`config.mk`:
```
export PLATFORM = ihp-sg13g2
export DESIGN_NAME = ram_dump_tx
export DESIGN_NICKNAME = d
export VERILOG_FILES = /design/src/rtl/ram_dump_tx.sv
export SDC_FILE = /design/constraint.sdc
export NUM_CORES = 1
export LEC_CHECK = 0
export ABC_AREA = 0
export BUFFER_PORTS_ARGS = -buffer_cell sg13g2_buf_4
export CAP_MARGIN = 20
export CORE_UTILIZATION = 45
export DETAILED_ROUTE_END_ITERATION = 10
export HOLD_SLACK_MARGIN = 0.15
export PLACE_DENSITY = 0.63
export REMOVE_ABC_BUFFERS = 1
export SLEW_MARGIN = 20
export SYNTH_ARGS = -nofsm -noshare
export SYNTH_HDL_FRONTEND = slang
export SYNTH_SLANG_ARGS = --single-unit
```
`constraint.sdc`:
```
create_clock -name Clock -period 2.3 [get_ports Clock]
set_clock_uncertainty 0.1 [all_clocks]
set_input_delay 0.69 -clock Clock [delete_from_list [all_inputs] [get_ports Clock]]
set_output_delay 0.69 -clock Clock [all_outputs]
set_load 0.01 [all_outputs]
```
`src/rtl/ram_dump_tx.sv`:
```
// ram_dump_tx: snapshots the eight 4-bit RAM cells and sends them to a host
// as a 6-byte 8N1 UART packet (header, four data bytes, XOR checksum).
module ram_dump_tx #(
    parameter int unsigned CLKS_PER_BIT = 16,
    parameter logic [7:0]  HEADER       = 8'hA5
) (
    input  logic        Clock,
    input  logic        Reset_n,
    input  logic        Start,
    input  logic [31:0] Mem,
    output logic        Tx,
    output logic        Busy,
    output logic        Done
);

    localparam int unsigned BW = (CLKS_PER_BIT > 1) ? $clog2(CLKS_PER_BIT) : 1;
    localparam logic [BW-1:0] BAUD_MAX = BW'(CLKS_PER_BIT - 1);
    localparam logic [2:0] LAST_BYTE = 3'd5;

    typedef enum logic [1:0] {
        IDLE,
        START_BIT,
        DATA_BITS,
        STOP_BIT
    } state_e;

    state_e        state_q, state_d;
    logic [BW-1:0] baud_q, baud_d;
    logic [2:0]    bit_q, bit_d;
    logic [2:0]    byte_q, byte_d;
    logic [31:0]   snap_q, snap_d;
    logic          tx_q, tx_d;
    logic          busy_q, busy_d;
    logic          done_q, done_d;
    logic          tick;
    logic [7:0]    cur_byte;

    // Packet byte by index; the checksum is always derived from the snapshot.
    function automatic logic [7:0] pkt_byte(input logic [2:0] idx,
                                            input logic [31:0] s);
        logic [7:0] b;
        unique case (idx)
            3'd0:    b = HEADER;
            3'd1:    b = s[7:0];
            3'd2:    b = s[15:8];
            3'd3:    b = s[23:16];
            3'd4:    b = s[31:24];
            default: b = s[7:0] ^ s[15:8] ^ s[23:16] ^ s[31:24];
        endcase
        return b;
    endfunction

    assign tick = (baud_q == BAUD_MAX);

    // Next-state logic: FSM, baud/bit/byte counters, snapshot and outputs.
    always_comb begin
        state_d  = state_q;
        baud_d   = baud_q;
        bit_d    = bit_q;
        byte_d   = byte_q;
        snap_d   = snap_q;
        done_d   = 1'b0;
        tx_d     = 1'b1;
        busy_d   = 1'b0;
        cur_byte = 8'h00;

        if (state_q != IDLE) begin
            baud_d = tick ? '0 : baud_q + 1'b1;
        end

        unique case (state_q)
            IDLE: begin
                if (Start) begin
                    state_d = START_BIT;
                    snap_d  = Mem;
                    baud_d  = '0;
                    bit_d   = 3'd0;
                    byte_d  = 3'd0;
                end
            end
            START_BIT: begin
                if (tick) begin
                    state_d = DATA_BITS;
                    bit_d   = 3'd0;
                end
            end
            DATA_BITS: begin
                if (tick) begin
                    if (bit_q == 3'd7) begin
                        state_d = STOP_BIT;
                        bit_d   = 3'd0;
                    end else begin
                        bit_d = bit_q + 3'd1;
                    end
                end
            end
            STOP_BIT: begin
                if (tick) begin
                    if (byte_q < LAST_BYTE) begin
                        state_d = START_BIT;
                        byte_d  = byte_q + 3'd1;
                    end else begin
                        state_d = IDLE;
                        byte_d  = 3'd0;
                        done_d  = 1'b1;
                    end
                end
            end
            default: begin
                state_d = IDLE;
            end
        endcase

        cur_byte = pkt_byte(byte_d, snap_d);
        busy_d   = (state_d != IDLE);

        unique case (state_d)
            START_BIT: tx_d = 1'b0;
            DATA_BITS: tx_d = cur_byte[bit_d];
            default:   tx_d = 1'b1;
        endcase
    end

    // State and output registers; reset forces the line idle at once.
    always_ff @(posedge Clock or negedge Reset_n) begin
        if (!Reset_n) begin
            state_q <= IDLE;
            baud_q  <= '0;
            bit_q   <= 3'd0;
            byte_q  <= 3'd0;
            snap_q  <= 32'h0;
            tx_q    <= 1'b1;
            busy_q  <= 1'b0;
            done_q  <= 1'b0;
        end else begin
            state_q <= state_d;
            baud_q  <= baud_d;
            bit_q   <= bit_d;
            byte_q  <= byte_d;
            snap_q  <= snap_d;
            tx_q    <= tx_d;
            busy_q  <= busy_d;
            done_q  <= done_d;
        end
    end

    assign Tx   = tx_q;
    assign Busy = busy_q;
    assign Done = done_q;

endmodule

```
==> results of run 1 <==
## synthesized netlist by cell type, drive strengths merged, types with 6 or more instances
cell type	number	area, um^2
a21o	7	88.91
a21oi	9	81.65
a221oi	7	101.6
a22oi	9	97.64
buf	15	145.2
dfrbpq	47	2302
inv	15	81.65
mux2	41	743.9
nand2	19	141.5
nand3	7	63.50
nor2	10	76.20
nor3	8	72.58
nor4	6	65.32
o21ai	17	154.2
xnor2	20	290.3
xor2	13	188.7
## kinds of logic after synthesis
kind of cell | count (synthesis) | synth area share [%]
AND/OR/NAND/NOR | 77 | 13.78
AO/OA/AOI/OAI | 49 | 10.20
flip-flops | 47 | 44.83
multiplexers | 45 | 17.45
XOR/XNOR | 33 | 9.326
buffers and inverters | 30 | 4.416
## flip-flops by register name (all words and copies together) (netlist names)
register and count:
Busy 1, Tx 1, byte_q 3, bit_q 3, state_q 2, Done 1, snap_q 32, baud_q 4
## worst paths after layout
check	start	to	slack, ns
worst max-delay path	Start	Tx$_DFF_PN1_	0.26
worst min-delay path	snap_q[30]$_DFF_PN0_	snap_q[30]$_DFF_PN0_	0.24
worst max register to register	baud_q[1]$_DFF_PN0_	Tx$_DFF_PN1_	0.31
worst min register to register	snap_q[30]$_DFF_PN0_	snap_q[30]$_DFF_PN0_	0.24
max in group asynchronous	Reset_n	snap_q[2]$_DFF_PN0_	1.02
min in group asynchronous	Reset_n	snap_q[10]$_DFF_PN0_	0.58
## stage by stage
stage	power, mW	util, %	instance area, um^2
after global routing	1.653	54.92	5973
after CTS	1.609	54.92	5973
after detailed placement	1.287	53.67	5837
after floorplan	1.216	-	4991
final	1.601	54.92	5973
after global placement	1.286	53.67	5837
## final cells by class
cell class              instances  share of cell area, %
inverters                      15                  1.367
flip-flops and latches         47                  38.55
multi-input cells             204                  43.65
clock inverters                 1                0.09113
clock buffers                   9                  2.187
repair buffers                 69                  14.16
## metal layers
metal / share of wire [%] / vias up / track usage [%]
Metal5: 0 / - / 0
Metal4: 2.1 / 0 / 0
Metal3: 48 / 39 / 11.49
Metal2: 49 / 1060 / 15.99
Metal1: - / 1169 / -
## report_power, final
part	switching (mW)	internal (mW)
registers	0.0125	1.11
clock network	0.182	0.145
logic	0.0589	0.0886
total	0.253	1.35
==> flow_metrics.env, run 1 <==
export IMPL_cts_resized_gates=0
export IMPL_grt_first_pass_wirelength_um=15300
export IMPL_final_cell_mix="47 x dfrbpq_1, 46 x buf_4, 41 x mux2_1"
export IMPL_wl_um=9352
export IMPL_io_buffer_count=37
export IMPL_multi_input_area_um2=2607
export IMPL_fp_row_count=27
export IMPL_wl_metal4_um=192
export IMPL_layout_nets=381
export IMPL_via_per_inst=6.574
export IMPL_syn_avg_cell_area_um2=18.28
export IMPL_critical_path_class="input pin to register"
export IMPL_crit_buf_inv=5
export IMPL_regArea_um2=2302
export IMPL_tap_cells=0
export IMPL_metal2_length_um=4626
export IMPL_start_kind="input pin"
export IMPL_yosysWarnings=1
export IMPL_holdPathStages=1
export IMPL_cpLargestDelayFamily="buffers and inverters"
export IMPL_cts_path_max_buffers=2
export IMPL_post_place_ws_ns=0.02770
export IMPL_drive_gt1_share_pct=16.81
export IMPL_drt_initial_drc_count=179
export IMPL_min_period_ns=2.037
export IMPL_drv_fanout=0
export IMPL_htreeDepth=3
export IMPL_cts_tree="built"
export IMPL_start_util_pct=47.23
export IMPL_whs_ns=0.2427
export IMPL_power_density_nw_per_um2=268.1
export IMPL_drt_first_pass_iters=4
export IMPL_final_common_cell="dfrbpq_1"
export IMPL_grtUsageTotal_pct=6.754
export IMPL_die_area_um2=20120
export IMPL_antennaDiodeCount=0
export IMPL_drc=0
export IMPL_wl_per_cell_um=27.11
export IMPL_stdcell_count=345
export IMPL_hold_viol=0
export IMPL_antenna_found_initial=0
export IMPL_cts_sinks=47
export IMPL_dp_cells=335
export IMPL_tightestPinTransition_ns=0.2569
export IMPL_path_cells="buf_4, inv_1, nor2_1, buf_2, buf_8, buf_2, mux2_1, a22oi_1, nand3_1, nand2_1, o21ai_1, a221oi_1"
export IMPL_finalSetupViolations=0
export IMPL_max_slew_margin_pct=89.75
export IMPL_status="complete, no violations"
export IMPL_finalSetupTns_ns=0
export IMPL_ys_types=30
export IMPL_grt_max_degree=9
export IMPL_grt_ovfl_total=0
export IMPL_wl_metal3_um=4533
export IMPL_crit_cells=12
export IMPL_grt_pass1_vias=2489
export IMPL_via_count=2268
export IMPL_fillers=609
export IMPL_syn2layout_area_growth_pct=16.28
export IMPL_p_leak_nw=339.9
export IMPL_rr_worst_depth=11
export IMPL_top_level_ports=38
export IMPL_slew_violations=0
export IMPL_worst_setup_hold_path_clk_slew_ns=0.04
export IMPL_crit_path_frequent_cell="buf_2"
export IMPL_ys_flop_type="dfrbpq_1"
export IMPL_gp_congestion=0.4782
export IMPL_cts_buffers_inserted=9
export IMPL_netlist_instances=281
export IMPL_die_h_um=141.8
export IMPL_cp_data_required_time_ns=2.29
export IMPL_fmax_mhz=490.9
export IMPL_worstPathArrival_ns=2.03
export IMPL_cts_setup_buffers=0
export IMPL_cp_slowest_cell="mux2_1"
export IMPL_rsz0062_at_grt="false"
export IMPL_ys_seq_elements=47
export IMPL_ant_nets=0
export IMPL_layout_setup_ws_ns=0.2629
export IMPL_drv_cap=0
export IMPL_postCtsHoldBufs=0
export IMPL_end_kind="register"
export IMPL_cts_root_buf="buf_4"
export IMPL_syn_area_um2=5137
export IMPL_die_x_um=141.8
export IMPL_dp_hpwl_um=7352
export IMPL_clk_latency_ns=0.23
export IMPL_coreArea_um2=10880
export IMPL_finalCritPeriodShare_pct=88.57
export IMPL_crit_path_max_incr_delay_ns=0.18
export IMPL_cp_max_fo=8
export IMPL_vdd_drop_max_uv=3108
export IMPL_yosysSeqAreaShare_pct=44.83
export IMPL_hold_class="register to register"
(Power assumes the default switching activity.)
==> inputs of run 2 (changes only) <==
--- a/config.mk
+++ b/config.mk
@@ -5,7 +5,7 @@
 export SDC_FILE = /design/constraint.sdc
 export NUM_CORES = 1
 export LEC_CHECK = 0
-export ABC_AREA = 0
+export ABC_AREA = 1
 export BUFFER_PORTS_ARGS = -buffer_cell sg13g2_buf_4
 export CAP_MARGIN = 20
 export CORE_UTILIZATION = 45
@@ -13,7 +13,6 @@
 export HOLD_SLACK_MARGIN = 0.15
 export PLACE_DENSITY = 0.63
 export REMOVE_ABC_BUFFERS = 1
-export SLEW_MARGIN = 20
 export SYNTH_ARGS = -nofsm -noshare
 export SYNTH_HDL_FRONTEND = slang
 export SYNTH_SLANG_ARGS = --single-unit
==> run 2 against run 1 <==
Compared with the run above: first-iteration DRC count fell by 6.1%; critical path depth rose by 7; final area rose by 7.5%; sequential power rose by 50%; clock-buffer cell count did not move; largest cell class unchanged.
==> flow_metrics.env, run 2 <==
export IMPL_whs_ns=0.2065
export IMPL_vdd_drop_max_uv=11560
export IMPL_finalPower_mw=3.608
export IMPL_io_buffer_count=37
export IMPL_die_area_um2=21090
export IMPL_highest_layer="Metal4"
export IMPL_rr_worst_depth=16
export IMPL_final_cell_mix="131 x nand2_1, 52 x nor2_1, 47 x dfrbpq_1, 47 x buf_4, 45 x inv_1"
export IMPL_clk_latency_ns=0.23
export IMPL_max_slew_margin_pct=89.94
export IMPL_layout_nets=548
export IMPL_ys_flop_type="dfrbpq_1"
export IMPL_power_density_nw_per_um2=561.9
export IMPL_synth_common_cells="131 x nand2_1, 52 x nor2_1, 47 x dfrbpq_1"
export IMPL_min_period_ns=2.050
export IMPL_cp_max_fo=8
export IMPL_coreArea_um2=11630
export IMPL_grt_first_pass_wirelength_um=17580
export IMPL_fin_util_pct=55.19
export IMPL_finalCritPeriodShare_pct=89.13
export IMPL_die_h_um=145.2
export IMPL_gp_congestion=0.4838
export IMPL_via_per_inst=5.576
export IMPL_antenna_found_initial=0
export IMPL_cp_data_required_time_ns=2.31
export IMPL_drt_first_pass_iters=4
export IMPL_die_x_um=145.2
export IMPL_tightestPinTransition_ns=0.2522
export IMPL_cts_tree="built"
export IMPL_placed_area_um2=6285
export IMPL_stdcell_count=512
export IMPL_cts_path_max_buffers=2
export IMPL_netlist_instances=429
export IMPL_largestRegisters="snap_q (32), baud_q (4)"
export IMPL_top_register="snap_q"
export IMPL_ys_types=22
export IMPL_grt_ovfl_total=0
export IMPL_hold_viol=0
export IMPL_wl_per_cell_um=20.62
export IMPL_fmax_mhz=487.8
export IMPL_dp_hpwl_um=8484
export IMPL_end_kind="register"
export IMPL_yosysSeqAreaShare_pct=42.12
export IMPL_start_kind="input pin"
export IMPL_cts_root_buf="buf_4"
export IMPL_syn_area_um2=5467
export IMPL_cts_setup_buffers=0
export IMPL_tap_cells=0
export IMPL_grt_max_degree=9
export IMPL_holdPathStages=1
export IMPL_worst_setup_hold_path_clk_slew_ns=0.05
export IMPL_yosysTopAreaCellShare_pct=42.12
export IMPL_drv_fanout=0
export IMPL_worstPathArrival_ns=2.06
export IMPL_metal2_length_um=5616
export IMPL_start_util_pct=46.99
export IMPL_status="complete, no violations"
export IMPL_grt_pass1_vias=2915
export IMPL_yosys_cell_count_top_type="nand2_1"
export IMPL_cts_sinks=47
export IMPL_synth_top_cells_by_area="dfrbpq_1 42%, nand2_1 17%, nor2_1 6.9%"
export IMPL_ant_nets=0
export IMPL_drc=0
export IMPL_critical_path_class="input pin to register"
export IMPL_top_level_ports=38
export IMPL_wl_metal4_um=225
export IMPL_slew_violations=0
export IMPL_ys_seq_elements=47
export IMPL_yosysTopAreaCell="dfrbpq_1"
export IMPL_drt_initial_drc_count=168
export IMPL_p_leak_nw=352.7
export IMPL_final_area_um2=6421
export IMPL_hold_class="register to register"
export IMPL_antennaDiodeCount=0
export IMPL_finalSetupViolations=0
export IMPL_grtUsageTotal_pct=7.142
export IMPL_wl_um=10560
export IMPL_syn_avg_cell_area_um2=12.74
export IMPL_rsz0062_at_grt="false"
export IMPL_fp_row_count=28
export IMPL_wl_metal3_um=4713
export IMPL_final_common_cell="nand2_1"
export IMPL_drive_gt1_share_pct=12.50
export IMPL_cts_resized_gates=0
export IMPL_drv_cap=0
export IMPL_postCtsHoldBufs=0
export IMPL_htreeDepth=3
export IMPL_dp_cells=502
export IMPL_via_count=2855
export IMPL_largest_register_ffs=32
export IMPL_syn2layout_area_growth_pct=17.46
export IMPL_yosysWarnings=1
export IMPL_cts_buffers_inserted=9
run 2: changes by cell type after synthesis, sizes merged, moves of 7 or more:
cell    delta
nand3     +20
nor2      +45
a21o       -7
nand2    +116
a22oi      -7
a221oi     -7
mux2      -41
xor2      -12
nand2b    +28
inv       +29
run 2: worst max-delay path: stages:
cell and delay, ns:
buf_4 0.08, inv_1 0.03, nor3_1 0.14, buf_2 0.15, buf_8 0.09, buf_1 0.10
nand2_1 0.06, o21ai_1 0.06, nand2_1 0.07, nand2_1 0.05, xnor2_1 0.09, nor2_1 0.05
nor2_1 0.06, nand2_1 0.05, nand2_1 0.04, nand2_1 0.05, nand3_1 0.04, nand3_1 0.07
a21oi_1 0.07
run 2: metrics by stage:
step | TNS [ns] | worst slack [ns]
CTS | 0 | 0.2757
global placement | 0 | 0.07944
finish | 0 | 0.2500
floorplan | -0.3905 | -0.3905
global route | 0 | 0.1192
detailed placement | 0 | 0.04360
run 2: layout make-up:
| cell class | instances | area [um^2] |
|---|---|---|
| multi-input cells | 325 | 2798 |
| clock inverters | 1 | 5.443 |
| repair buffers | 86 | 945.3 |
| inverters | 44 | 239.5 |
| flip-flops and latches | 47 | 2302 |
| clock buffers | 9 | 130.6 |
| fillers | 697 | 5213 |
run 2: final timing paths:
| path | from | endpoint | slack [ns] |
|---|---|---|---|
| min in group asynchronous | Reset_n | snap_q[6]$_DFF_PN0_ | 0.56 |
| hold / removal | baud_q[3]$_DFF_PN0_ | baud_q[3]$_DFF_PN0_ | 0.21 |
| max in group asynchronous | Reset_n | snap_q[25]$_DFF_PN0_ | 1.00 |
| setup reg to reg | state_q[0]$_DFF_PN0_ | Tx$_DFF_PN1_ | 0.40 |
| setup / recovery | Start | Tx$_DFF_PN1_ | 0.25 |
| hold reg to reg | baud_q[3]$_DFF_PN0_ | baud_q[3]$_DFF_PN0_ | 0.21 |
run 2: per-layer routing:
metal / GRT usage, % / vias to the layer above
Metal1: - / 1529
Metal2: 17.64 / 1276
Metal3: 11.65 / 50
Metal4: 0 / 0
Metal5: 0 / -
run 2: report_power, final:
| part | internal (mW) | total (mW) | switching (mW) |
|---|---|---|---|
| registers | 1.59 | 1.69 | 0.101 |
| clock network | 0.146 | 0.332 | 0.186 |
| logic | 0.679 | 1.58 | 0.904 |
| total | 2.42 | 3.61 | 1.19 |
run 2: logic make-up after synthesis:
group / share of synthesized area [%]
simple gates: 39.13
xor+xnor: 6.904
flops: 42.12
compound gates: 5.143
buf+inv: 6.704
==> inputs of run 3 (changes only) <==
--- a/config.mk
+++ b/config.mk
@@ -8,10 +8,10 @@
 export ABC_AREA = 1
 export BUFFER_PORTS_ARGS = -buffer_cell sg13g2_buf_4
 export CAP_MARGIN = 20
-export CORE_UTILIZATION = 45
+export CORE_UTILIZATION = 55
 export DETAILED_ROUTE_END_ITERATION = 10
 export HOLD_SLACK_MARGIN = 0.15
-export PLACE_DENSITY = 0.63
+export PLACE_DENSITY = 0.78
 export REMOVE_ABC_BUFFERS = 1
 export SYNTH_ARGS = -nofsm -noshare
 export SYNTH_HDL_FRONTEND = slang
==> run 3 against run 2 <==
Compared with the run above: total power decreased by 0.57%; die area decreased by 14%; via count is 2.3% lower; final area is 1.1% lower.
==> flow_metrics.env, run 3 (same netlist as run 2, synthesis figures left out) <==
export IMPL_fillers=530
export IMPL_layout_nets=536
export IMPL_antenna_found_initial=0
export IMPL_worstPathArrival_ns=2.05
export IMPL_wl_per_cell_um=19.70
export IMPL_gp_congestion=0.4749
export IMPL_vdd_drop_max_uv=13600
export IMPL_via_count=2788
export IMPL_drc=0
export IMPL_drt_first_pass_iters=4
export IMPL_r2r_slack_ns=0.41
export IMPL_clkPwrFrac_pct=9.0
export IMPL_stdcell_count=500
export IMPL_holdPathStages=1
export IMPL_drive_gt1_share_pct=12.60
export IMPL_hold_class="register to register"
export IMPL_cp_slowest_cell="buf_2"
export IMPL_cp_max_fo=8
export IMPL_fp_row_count=26
export IMPL_syn2layout_area_growth_pct=16.20
export IMPL_cts_buffers_inserted=9
export IMPL_tightestPinTransition_ns=0.2884
export IMPL_top_level_ports=38
export IMPL_hold_viol=0
export IMPL_cp_data_required_time_ns=2.31
export IMPL_grt_first_pass_wirelength_um=16680
export IMPL_die_area_um2=18140
export IMPL_critical_path_class="input pin to register"
export IMPL_status="complete, no violations"
export IMPL_slew_violations=0
export IMPL_cts_resized_gates=0
export IMPL_dp_hpwl_um=7951
export IMPL_io_buffer_count=37
export IMPL_finalPower_mw=3.588
export IMPL_cts_setup_buffers=0
export IMPL_htreeDepth=3
export IMPL_power_density_nw_per_um2=564.8
export IMPL_wl_um=9851
export IMPL_crit_path_frequent_cell="nand2_1"
export IMPL_finalCritPeriodShare_pct=89.03
export IMPL_largest_register_ffs=32
export IMPL_final_cell_mix="131 x nand2_1, 52 x nor2_1, 48 x buf_4"
export IMPL_r2r_start="state_q[1]$_DFF_PN0_"
export IMPL_hold_start="baud_q[3]$_DFF_PN0_"
export IMPL_grt_pass1_vias=2797
export IMPL_crit_path_max_incr_delay_ns=0.17
export IMPL_rr_worst_depth=15
export IMPL_via_per_inst=5.576
export IMPL_p_leak_nw=244.2
export IMPL_antennaDiodeCount=0
export IMPL_postCtsHoldBufs=0
export IMPL_start_kind="input pin"
export IMPL_cts_root_buf="buf_4"
export IMPL_finalSetupTns_ns=0
export IMPL_whs_endpoint="baud_q[3]$_DFF_PN0_"
export IMPL_grt_max_degree=9
export IMPL_power_switching_mw=1.182
export IMPL_grtUsageTotal_pct=8.070
export IMPL_r2r_end="Tx$_DFF_PN1_"
export IMPL_dp_cells=490
export IMPL_end_kind="register"
export IMPL_grt_ovfl_total=0
export IMPL_path_cells="buf_4, inv_1, nor3_1, buf_2, buf_1, nand2b_1, nand2_1, xnor2_1, nand2_1, nand2_1, nor2_1, nor2_1, nand3_1, nand2_1, nand2_1, nand3_1, nand3_1, a21oi_1"
export IMPL_die_x_um=134.7
export IMPL_min_period_ns=2.048
export IMPL_power_share_sequential_pct=47.2
export IMPL_cts_tree="built"
export IMPL_final_common_cell="nand2_1"
export IMPL_tap_cells=0
export IMPL_largestRegisters="snap_q (32), baud_q (4)"
export IMPL_top_register="snap_q"
export IMPL_swShare_pct=32.94
export IMPL_drv_fanout=0
export IMPL_finalSetupViolations=0
export IMPL_cts_sinks=47
export IMPL_fmax_mhz=488.4
export IMPL_cts_path_max_buffers=2
export IMPL_clk_latency_ns=0.23
export IMPL_p_int_mw=2.406
export IMPL_max_slew_margin_pct=88.50
export IMPL_drt_initial_drc_count=144
export IMPL_start_util_pct=55.98
export IMPL_comb_power_share_pct=43.7
export IMPL_drv_cap=0
export IMPL_rsz0062_at_grt="false"
export IMPL_die_h_um=134.7
export IMPL_ant_nets=0
export IMPL_whs_ns=0.2003
export IMPL_coreArea_um2=9765
export IMPL_worst_setup_hold_path_clk_slew_ns=0.05
==> run 3: changes by cell type in the layout (fill, tap and decap cells not counted) <==
cell,before,now
buf_2,7,4
buf_8,2,3
buf_4,47,48
buf_1,39,28
==> run 3: routing by layer <==
layer	part of all wire (%)	wire [um]	global-route usage, %
Metal3	45	4385	12.97
Metal5	0	0	0
Metal4	2.8	275	0
Metal2	53	5191	20.12
==> run 3: final cells by class <==
class | instances | area, um^2 | share of cell area (%)
clock buffers | 9 | 130.6 | 2.057
multi-input cells | 325 | 2798 | 44.04
flip-flops and latches | 47 | 2302 | 36.25
repair buffers | 74 | 876.4 | 13.80
inverters | 44 | 239.5 | 3.770
clock inverters | 1 | 5.443 | 0.08569
==> run 3: power by group through the flow <==
| stage | clock [mW] | sequential, mW | combinational, mW |
|---|---|---|---|
| after global placement | 0 | 1.70 | 1.52 |
| after floorplan | 0 | 1.68 | 1.13 |
| final | 0.324 | 1.69 | 1.57 |
| after CTS | 0.329 | 1.69 | 1.56 |
| after detailed placement | 0 | 1.71 | 1.55 |
| after global routing | 0.361 | 1.72 | 1.77 |
==> run 3: critical path, delay by kind of cell <==
| kind | cells | cell delay, ns |
|---|---|---|
| xor gates and xnor gates | 1 | 0.11 |
| AOI/OAI and AO/OA | 1 | 0.07 |
| buffers and inverters | 4 | 0.41 |
| and+or+nand+nor | 12 | 0.78 |
==> run 3: metrics by stage <==
stage | setup slack [ns] | cell area, um^2 | utilization [%]
3_5_place_dp | 0.03193 | 6216 | 63.66
2_1_floorplan | -0.3905 | 5340 | -
4_1_cts | 0.2743 | 6352 | 65.05
5_1_grt | 0.07952 | 6352 | 65.05
3_3_place_gp | 0.09238 | 6216 | 63.66
6_report | 0.2524 | 6352 | 65.05
==> run 3: worst max-delay path by stage <==
stage | startpoint | slack, ns | endpoint
after global routing | Start | 0.08 | Tx$_DFF_PN1_
after CTS | Start | 0.27 | Tx$_DFF_PN1_
after global placement | Start | 0.09 | Tx$_DFF_PN1_
after detailed placement | Start | 0.03 | Tx$_DFF_PN1_
final | Start | 0.25 | Tx$_DFF_PN1_
after floorplan | Start | -0.39 | Tx$_DFF_PN1_
